<file path="src/rtl/gpio_input_conditioner.sv">
// gpio_input_conditioner: synchronise, debounce and edge-detect one GPIO pad with a sticky irq flag
module gpio_input_conditioner #(
  parameter int SYNC_STAGES     = 2,
  parameter int DEBOUNCE_CYCLES = 16,
  parameter int CNT_W           = 8
) (
  input  logic       clk,
  input  logic       reset,
  input  logic       pin_async,
  input  logic       enable,
  input  logic [1:0] irq_mode,
  input  logic       irq_clear,
  output logic       pin_clean,
  output logic       rise_pulse,
  output logic       fall_pulse,
  output logic       irq_pending
);
  localparam logic ST_STABLE   = 1'b0;
  localparam logic ST_SETTLING = 1'b1;
  localparam logic [CNT_W-1:0] LAST = CNT_W'(DEBOUNCE_CYCLES - 1);
  logic [SYNC_STAGES-1:0] r_sync;
  logic                   r_state;
  logic [CNT_W-1:0]       r_cnt;
  logic                   r_pin_clean;
  logic                   r_rise;
  logic                   r_fall;
  logic                   r_irq;
  logic                   w_s;
  logic                   w_differ;
  logic                   w_done;
  logic                   w_next_clean;
  logic                   w_next_state;
  logic [CNT_W-1:0]       w_next_cnt;
  assign w_s = r_sync[SYNC_STAGES-1];
  // A settled level is committed only when the count expires with s still differing
  always_comb begin
    w_differ     = w_s != r_pin_clean;
    w_done       = (r_state == ST_SETTLING) && (r_cnt == LAST);
    w_next_clean = !enable ? w_s : (w_differ && w_done) ? w_s : r_pin_clean;
    w_next_state = (!enable || !w_differ || w_done) ? ST_STABLE : ST_SETTLING;
    w_next_cnt   = (w_next_state == ST_STABLE) ? '0 :
                   (r_state == ST_SETTLING) ? r_cnt + CNT_W'(1) : CNT_W'(1);
  end
  always_ff @(posedge clk) begin
    if (reset) begin
      r_sync      <= '0;
      r_state     <= ST_STABLE;
      r_cnt       <= '0;
      r_pin_clean <= 1'b0;
      r_rise      <= 1'b0;
      r_fall      <= 1'b0;
      r_irq       <= 1'b0;
    end else begin
      r_sync      <= {r_sync[SYNC_STAGES-2:0], pin_async};
      r_state     <= w_next_state;
      r_cnt       <= w_next_cnt;
      r_pin_clean <= w_next_clean;
      r_rise      <= w_next_clean & ~r_pin_clean;
      r_fall      <= ~w_next_clean & r_pin_clean;
      r_irq       <= (r_rise & irq_mode[0]) | (r_fall & irq_mode[1]) | (r_irq & ~irq_clear);
    end
  end
  assign pin_clean   = r_pin_clean;
  assign rise_pulse  = r_rise;
  assign fall_pulse  = r_fall;
  assign irq_pending = r_irq;
endmodule

</file>
<file path="config.mk">
export PLATFORM = ihp-sg13g2
export DESIGN_NAME = gpio_input_conditioner
export DESIGN_NICKNAME = d
export VERILOG_FILES = /design/src/rtl/gpio_input_conditioner.sv
export SDC_FILE = /design/constraint.sdc
export NUM_CORES = 1
export LEC_CHECK = 0
export BUFFER_PORTS_ARGS = -buffer_cell sg13g2_buf_2
export CAP_MARGIN = 20
export CORE_AREA = 25 25 88 91
export CTS_BUF_LIST = sg13g2_buf_4
export CTS_CLUSTER_SIZE = 6
export DETAILED_ROUTE_END_ITERATION = 10
export DIE_AREA = 0 0 113 116
export GPL_TIMING_DRIVEN = 1
export MAX_ROUTING_LAYER = Metal4
export PLACE_DENSITY = 0.59
export SYNTH_ARGS = -nofsm -noshare
export SYNTH_HDL_FRONTEND = slang
export SYNTH_SLANG_ARGS = --single-unit
</file>
<file path="constraint.sdc">
create_clock -name clk -period 1.3 [get_ports clk]
set_input_delay 0.26 -clock clk [delete_from_list [all_inputs] [get_ports clk]]
set_output_delay 0.26 -clock clk [all_outputs]
set_load 0.1 [all_outputs]
</file>
<file path="ihp-sg13g2_excerpts/config.mk">
# Excerpt of ihp-sg13g2/config.mk
# The design's config.mk overrides what is set with ?=.
export DONT_USE_CELLS += \
sg13g2_lgcp_1 \
sg13g2_sighold \
sg13g2_slgcp_1 \
sg13g2_dfrbp_2
export IO_PLACER_V ?= Metal2
export IO_PLACER_H ?= Metal3
export MIN_ROUTING_LAYER    ?= Metal2
export MAX_ROUTING_LAYER    ?= Metal5
</file>
<file path="ihp-sg13g2_excerpts/tech.lef">
# Excerpt of ihp-sg13g2/lef/sg13g2_tech.lef
LAYER Metal1
  TYPE ROUTING ;
  DIRECTION HORIZONTAL ;
  PITCH 0.42 ;
  WIDTH 0.16 ;
END Metal1
LAYER Metal2
  TYPE ROUTING ;
  DIRECTION VERTICAL ;
  PITCH 0.48 ;
  WIDTH 0.20 ;
END Metal2
LAYER Metal3
  TYPE ROUTING ;
  DIRECTION HORIZONTAL ;
  PITCH 0.42 ;
  WIDTH 0.20 ;
END Metal3
LAYER Metal4
  TYPE ROUTING ;
  DIRECTION VERTICAL ;
  PITCH 0.48 ;
  WIDTH 0.20 ;
END Metal4
LAYER Metal5
  TYPE ROUTING ;
  DIRECTION HORIZONTAL ;
  PITCH 0.42 ;
  WIDTH 0.20 ;
END Metal5
# Excerpt of ihp-sg13g2/lef/sg13g2_stdcell.lef
SITE CoreSite
  CLASS CORE ;
  SIZE 0.48 BY 3.78 ;
END CoreSite
</file>
<file path="ihp-sg13g2_excerpts/setRC.tcl">
# Excerpt of ihp-sg13g2/setRC.tcl
# kohm/um and pF/um, for estimates until the routed wires are extracted.
set_layer_rc -layer Metal2 -resistance 2.53519E-03 -capacitance 1.69121E-04
set_layer_rc -layer Metal3 -resistance 1.54329E-03 -capacitance 1.82832E-04
set_layer_rc -layer Metal4 -resistance 6.31424E-04 -capacitance 1.66454E-04
set_layer_rc -layer Metal5 -resistance 6.84051E-04 -capacitance 8.57431E-05
set_wire_rc -signal -resistance 2.07259E-03 -capacitance 1.73072E-04
set_wire_rc -clock -resistance 2.48603E-03 -capacitance 1.44812E-04
</file>
<file path="ihp-sg13g2_excerpts/cells.lib">
/* An excerpt, not the whole library; the values are those that the flow read. Cells: for some kinds
   of gate, the type with the most total area after synthesis. Some cells of the worst setup path
   after layout are included. Delay tables are given for some arcs of that path, cut to the rows and
   columns near its slews and loads. The other tables are samples, cut to their first index points.
   Other cells, attributes and tables are omitted. */
/* ihp-sg13g2/lib/sg13g2_stdcell_typ_1p20V_25C.lib */
library (sg13g2_stdcell_typ_1p20V_25C) {
  delay_model : table_lookup;
  capacitive_load_unit (1,pf);
  leakage_power_unit : "1pW";
  time_unit : "1ns";
  voltage_unit : "1V";
  nom_temperature : 25;
  nom_voltage : 1.2;
  operating_conditions (sg13g2_stdcell_typ_1p20V_25C) {
    process : 1;
    temperature : 25;
    voltage : 1.2;
  }
  power_lut_template (POWER_7x7ds1) {
    variable_1 : input_transition_time;
    variable_2 : total_output_net_capacitance;
  }
  lu_table_template (TIMING_DELAY_7x7ds1) {
    variable_1 : input_net_transition;
    variable_2 : total_output_net_capacitance;
  }
  power_lut_template (passive_POWER_7x1ds1) {
    variable_1 : input_transition_time;
  }
  cell (sg13g2_a221oi_1) {
    area : 14.5152;
    cell_leakage_power : 157.856;
    pin (Y) {
      direction : "output";
      function : "!((A1*A2)+(B1*B2)+C1)";
    }
    pin (A1) {
      direction : "input";
      capacitance : 0.00296655;
    }
    pin (A2) {
      direction : "input";
      capacitance : 0.00300247;
    }
    pin (B1) {
      direction : "input";
      capacitance : 0.00292453;
    }
    pin (B2) {
      direction : "input";
      capacitance : 0.00302059;
    }
    pin (C1) {
      direction : "input";
      capacitance : 0.0028559;
    }
  }
  cell (sg13g2_and3_1) {
    area : 12.7008;
    pin (X) {
      direction : "output";
      function : "(A*B*C)";
      timing () {
        related_pin : "B";
        timing_sense : positive_unate;
        timing_type : combinational;
        cell_rise (TIMING_DELAY_7x7ds1) {
          index_1 ("0.0186, 0.0966, 0.174");
          index_2 ("0.001, 0.0234, 0.039");
          values ( \
            "0.0991048, 0.174572, 0.218677", \
            "0.129781, 0.205969, 0.250111", \
            "0.152556, 0.230409, 0.27465" \
          );
        }
      }
    }
    pin (A) {
      direction : "input";
      capacitance : 0.00253572;
    }
    pin (B) {
      direction : "input";
      capacitance : 0.00251441;
    }
    pin (C) {
      direction : "input";
      capacitance : 0.00252248;
    }
  }
  cell (sg13g2_and4_1) {
    area : 14.5152;
    pin (X) {
      direction : "output";
      function : "(A*B*C*D)";
      timing () {
        related_pin : "D";
        timing_sense : positive_unate;
        timing_type : combinational;
        cell_rise (TIMING_DELAY_7x7ds1) {
          index_1 ("0.0966, 0.174");
          index_2 ("0.001, 0.0234, 0.039");
          values ( \
            "0.167619, 0.250848, 0.296248", \
            "0.188147, 0.272422, 0.317811" \
          );
        }
      }
    }
    pin (A) {
      direction : "input";
      capacitance : 0.00236977;
    }
    pin (B) {
      direction : "input";
      capacitance : 0.00249579;
    }
    pin (C) {
      direction : "input";
      capacitance : 0.00249119;
    }
    pin (D) {
      direction : "input";
      capacitance : 0.00249915;
    }
  }
  cell (sg13g2_buf_1) {
    area : 7.2576;
    pin (X) {
      direction : "output";
      function : "A";
      timing () {
        related_pin : "A";
        timing_sense : positive_unate;
        timing_type : combinational;
        cell_rise (TIMING_DELAY_7x7ds1) {
          index_1 ("0.0966, 0.174, 0.3294");
          index_2 ("0.001, 0.0234, 0.039");
          values ( \
            "0.0829743, 0.149228, 0.192875", \
            "0.103788, 0.170779, 0.214343", \
            "0.132908, 0.202704, 0.246186" \
          );
        }
      }
    }
    pin (A) {
      direction : "input";
      capacitance : 0.00226339;
    }
  }
  cell (sg13g2_dfrbpq_1) {
    area : 48.9888;
    cell_leakage_power : 510.516;
    pin (Q) {
      direction : "output";
      function : "IQ";
      timing () {
        related_pin : "CLK";
        timing_sense : non_unate;
        timing_type : rising_edge;
        cell_rise (TIMING_DELAY_7x7ds1) {
          index_1 ("0.0186, 0.0966, 0.174");
          index_2 ("0.0234, 0.039");
          values ( \
            "0.221556, 0.264872", \
            "0.259702, 0.303134", \
            "0.28525, 0.328671" \
          );
        }
      }
    }
    pin (CLK) {
      direction : "input";
      capacitance : 0.00276968;
      internal_power () {
        rise_power (passive_POWER_7x1ds1) {
          index_1 ("0.0186, 0.0966, 0.174");
          values ( \
            "0.0110468, 0.0106605, 0.0106869" \
          );
        }
      }
    }
    pin (D) {
      direction : "input";
      capacitance : 0.00141962;
    }
    pin (RESET_B) {
      direction : "input";
      capacitance : 0.00508666;
    }
    ff (IQ,IQN) {
      clear : "RESET_B'";
      clocked_on : "CLK";
      next_state : "D";
    }
  }
  cell (sg13g2_nand3b_1) {
    area : 12.7008;
    cell_leakage_power : 134.524;
    pin (Y) {
      direction : "output";
      function : "!(!A_N*B*C)";
      internal_power () {
        related_pin : "C";
        rise_power (POWER_7x7ds1) {
          index_1 ("0.0186, 0.0966");
          index_2 ("0.001, 0.0234");
          values ( \
            "0.0024699, 0.00248709", \
            "0.00226343, 0.00238221" \
          );
        }
      }
    }
    pin (A_N) {
      direction : "input";
      capacitance : 0.00222256;
    }
    pin (B) {
      direction : "input";
      capacitance : 0.00297309;
    }
    pin (C) {
      direction : "input";
      capacitance : 0.00298984;
    }
  }
  cell (sg13g2_nor3_1) {
    area : 9.072;
    pin (Y) {
      direction : "output";
      function : "!(A+B+C)";
      timing () {
        related_pin : "A";
        timing_sense : negative_unate;
        timing_type : combinational;
        cell_fall (TIMING_DELAY_7x7ds1) {
          index_1 ("0.0186, 0.0966, 0.174");
          index_2 ("0.001, 0.0234");
          values ( \
            "0.0278029, 0.0786997", \
            "0.0590057, 0.125673", \
            "0.0774816, 0.161785" \
          );
        }
      }
    }
    pin (A) {
      direction : "input";
      capacitance : 0.00301098;
    }
    pin (B) {
      direction : "input";
      capacitance : 0.00302226;
    }
    pin (C) {
      direction : "input";
      capacitance : 0.00289876;
    }
  }
  cell (sg13g2_xor2_1) {
    area : 14.5152;
    cell_leakage_power : 184.817;
    pin (X) {
      direction : "output";
      function : "(A^B)";
    }
    pin (A) {
      direction : "input";
      capacitance : 0.00574527;
    }
    pin (B) {
      direction : "input";
      capacitance : 0.00513561;
    }
  }
}
</file>
Cells and area after synthesis, for the excerpt's cell types
Instances and area: dfrbpq_1 (number 15, area 734.8 µm²); nand3b_1 (number 5, area 63.5 µm²); a221oi_1 (number 4, area 58.1 µm²); xor2_1 (number 3, area 43.5 µm²); nor3_1 (number 4, area 36.3 µm²); and4_1 (number 1, area 14.5 µm²); and3_1 (number 1, area 12.7 µm²); types not in the excerpt (17) (number 34, area 337.4 µm²); all cells (number 67, area 1300.9 µm²).

Worst setup path after layout, arc by arc
Loads are pin plus wire capacitance. Wire resistance can move a delay away from a plain table lookup.

Path kind: reg-to-reg. Clock arrival at the launching flip-flop: 0.1786 ns.

Arc by arc: dfrbpq_1 (pins CLK -> Q, edge in and out rise -> rise, input wire delay 0.0000 ns, input slew 0.0341 ns, load capacitance 0.0262 pF, arc delay 0.2368 ns, output arrival 0.4153 ns); and4_1 (pins D -> X, edge in and out rise -> rise, input wire delay 0.0002 ns, input slew 0.1122 ns, load capacitance 0.0259 pF, arc delay 0.2624 ns, output arrival 0.6780 ns); buf_1 (pins A -> X, edge in and out rise -> rise, input wire delay 0.0001 ns, input slew 0.1230 ns, load capacitance 0.0167 pF, arc delay 0.1367 ns, output arrival 0.8148 ns); and3_1 (pins B -> X, edge in and out rise -> rise, input wire delay 0.0001 ns, input slew 0.0773 ns, load capacitance 0.0216 pF, arc delay 0.1919 ns, output arrival 1.0068 ns); nor3_1 (pins A -> Y, edge in and out rise -> fall, input wire delay 0.0001 ns, input slew 0.1057 ns, load capacitance 0.0036 pF, arc delay 0.0691 ns, output arrival 1.0759 ns).

Arrival time: 1.0760 ns. Data required time: 1.3601 ns. Slack: 0.2842 ns.

==> run_results.csv <==
group,metric,value,unit
clocking,cts_setup_buffers,0,
floorplanning,die_h,116,um
yosys,syn_avg_cell_area,19.4,um^2
yosys,yosysMostFrequentCell,"dfrbpq_1",
grt,grt_use_total,3.41,%
worst_hold_path,hp-start,"pin_async",
floorplanning,initial_core_util,32.4,%
finish,utilization,39.5,%
placed_design,gp_congestion,0.565,
power,peakVddDrop,2870,uV
clocking,clockBufferDepth,2,
floorplanning,fp.dieW,113,um
yosys,netlist_top_cells_area,"dfrbpq_1 (56%), nand3b_1 (4.9%), a221oi_1 (4.5%)",
floorplanning,fp.dieArea,13100,um^2
job,cap_violations,0,
worst_hold_path,min_to,"r_sync[0]",
finish,nets,107,
yosys,ys_ff_latch,15,
yosys,synth_warnings,1,
yosys,synth_cell_types,24,
yosys,synth_ff_type,"dfrbpq_1",
grt,grt_antenna_before_repair,0,
worst_setup_path,rr_worst_depth,4,
clocking,ctsHoldBuffers,0,
clocking,numCtsBuffers,5,
worst_hold_path,hold_path.class,"in2reg",
yosys,syn_inst,67,
placed_design,pre_cts_ws,305,ps
timing,setup_tns,0,ps
yosys,yosys.area.top_type_share,56.5,%
drt,wl,2040,um
worst_setup_path,worst-path-max-fanout,6,
timing,setup_slack,284,ps
worst_setup_path,cp.required,1360,ps
worst_setup_path,cp_data_arrival_time,1080,ps
clocking,root_buffer,"buf_4",
timing,rsz0062_at_grt,"false",
timing,max_freq,984,MHz
timing,fin_crit_sh,78.1,%
yosys,netlist_top_cells_count,"dfrbpq_1 (15), nand3b_1 (5)",
power,power_density,580,nW/um^2
timing,drv_fanout,0,
worst_setup_path,end_kind,"flop",
worst_hold_path,hold_depth,2,
worst_setup_path,cp-start-kind,"flop",
placed_design,port_buffers,10,
drt,drc,0,
floorplanning,core_area,4010,um^2
yosys,syn_area,1300,um^2
finish,fill_cells,262,
floorplanning,nWellTaps,0,
timing,post-route-min-period,1020,ps
drt,ant_nets,0,
worst_setup_path,reg2reg_setup_slack,280,ps
placed_design,dpl.hpwl,1590,um
power,finalPower,0.000919,W
grt,grt_max_degree,8,
clocking,clk_latency,180,ps
drt,via_per_inst,5.51,
timing,setup_violations,0,
grt,grt_pass1_wl,3330,um
yosys,ys_seq_area_share,56.5,%
grt,gr-total-overflow,0,
grt,grt_pass1_vias,538,
timing,hold_viol_final,0,
clocking,cts_tree,"done",
worst_setup_path,reg2reg_from,"r_cnt[0]",
timing,worstMarginPinSlew,259,ps
drt,route.metal3.wl,830,um
timing,worst_clock_skew,1.53,ps
drt,vias,545,
yosys,synth_area_leader_cell,"dfrbpq_1",
timing,slew_violations,0,
drt,drt-metal2-wl,1200,um
drt,first_pass_iters,4,
status,status,"complete, no violations",
clocking,post_cts_resized,0,
floorplanning,num_rows,17,
drt,drt-wirelength-per-cell,20.6,um
drt,top_layer_used,"Metal4",
finish,layout-drive-gt1-share,16.2,%
power,power_leakage,155,nW
worst_setup_path,crit_type,"reg2reg",
floorplanning,io_pins,11,
finish,diodes,0,
clocking,clock-sinks,15,
finish,syn_to_final_growth,21.8,%
drt,drtIter0Drc,38,
drt,metal4WireLength,10,um
clocking,clkSlewWorstSetupHoldPaths,30,ps
timing,slew_headroom,89.7,%
worst_setup_path,r2r-end,"r_cnt[4]",
clocking,cts-htree-levels,2,
## critical path: stages (launching register included)
cell      delay, ps
dfrbpq_1        240
and4_1          260
buf_1           140
and3_1          190
nor3_1           70
## flip-flops by register name, summed over array words and instances, names as in the netlist
signal,count
r_cnt,8
r_state,1
rise_pulse,1
irq_pending,1
r_sync,2
pin_clean,1
fall_pulse,1
## power by group
group | internal, W | switching [W] | total [W]
clock network | 0.000143 | 0.000105 | 0.000248
logic | 0.0000128 | 0.0000218 | 0.0000346
registers | 0.000632 | 0.00000406 | 0.000636
total | 0.000788 | 0.000131 | 0.000919
## how the worst max path moves through the flow
stage / from / to / slack (ps) / cells after the start
2_1_floorplan: pin_clean / r_cnt[5] / 90 / 3
3_3_place_gp: r_cnt[0] / r_state / 330 / 4
3_5_place_dp: r_cnt[0] / r_cnt[1] / 310 / 4
4_1_cts: r_cnt[0] / r_cnt[1] / 300 / 4
5_1_grt: r_cnt[0] / r_cnt[1] / 230 / 4
6_report: r_cnt[0] / r_cnt[4] / 280 / 4
## cell type report
class	instances	area, um^2	share of cell area (%)
timing repair buffer	13	112	7.10
multi-input combinational	48	539	34.0
sequential	15	735	46.4
clock buffer	5	72.6	4.58
tie	15	109	6.87
clock inverter	1	5.44	0.344
inverter	2	10.9	0.687
## layout by cell type (no fill, tap or decap)
cell	Yosys	layout
dfrbpq_1	15	15
tiehi	1	15
xnor2_1	2	2
a221oi_1	4	4
buf_4	0	5
xor2_1	3	3
a21o_1	1	1
and4_1	1	1
nor2b_1	3	3
and3_1	1	1
and2_1	1	1
inv_1	2	3
nor3_1	4	4
nor2_1	1	1
a21oi_1	3	3
buf_1	0	3
nand3_1	4	4
nand4_1	4	4
nand2_1	2	2
buf_2	1	10
nand2b_1	2	2
a22oi_1	1	1
o21ai_1	3	3
or3_1	2	2
nor4_2	1	1
nand3b_1	5	5
## stage by stage
| stage | std cells | cell area (um^2) | hold WS [ps] |
|---|---|---|---|
| after floorplan | 81 | 1400 | 243 |
| after global placement | 93 | 1510 | 253 |
| after detailed placement | 93 | 1510 | 255 |
| after CTS | 99 | 1580 | 228 |
| after global routing | 99 | 1580 | 229 |
| final | 99 | 1580 | 231 |
## cell families (layout without fill, tap and decap cells)
group                     Yosys count  after routing  share of synthesized area [%]
and+or+nand+nor                    31             31                           25.4
DFF                                15             15                           56.5
AOI/OAI and AO/OA                  12             12                           10.5
xor gates and xnor gates            5              5                           5.58
buffers and inverters               3             21                           1.53
other                               1             15                          0.558
## layer usage
layer	vias to the layer above	track usage, %
Metal3	2	3.58
Metal4	0	0
Metal2	230	6.61
Metal5	-	-
Metal1	313	-
(Power assumes the default switching activity.)
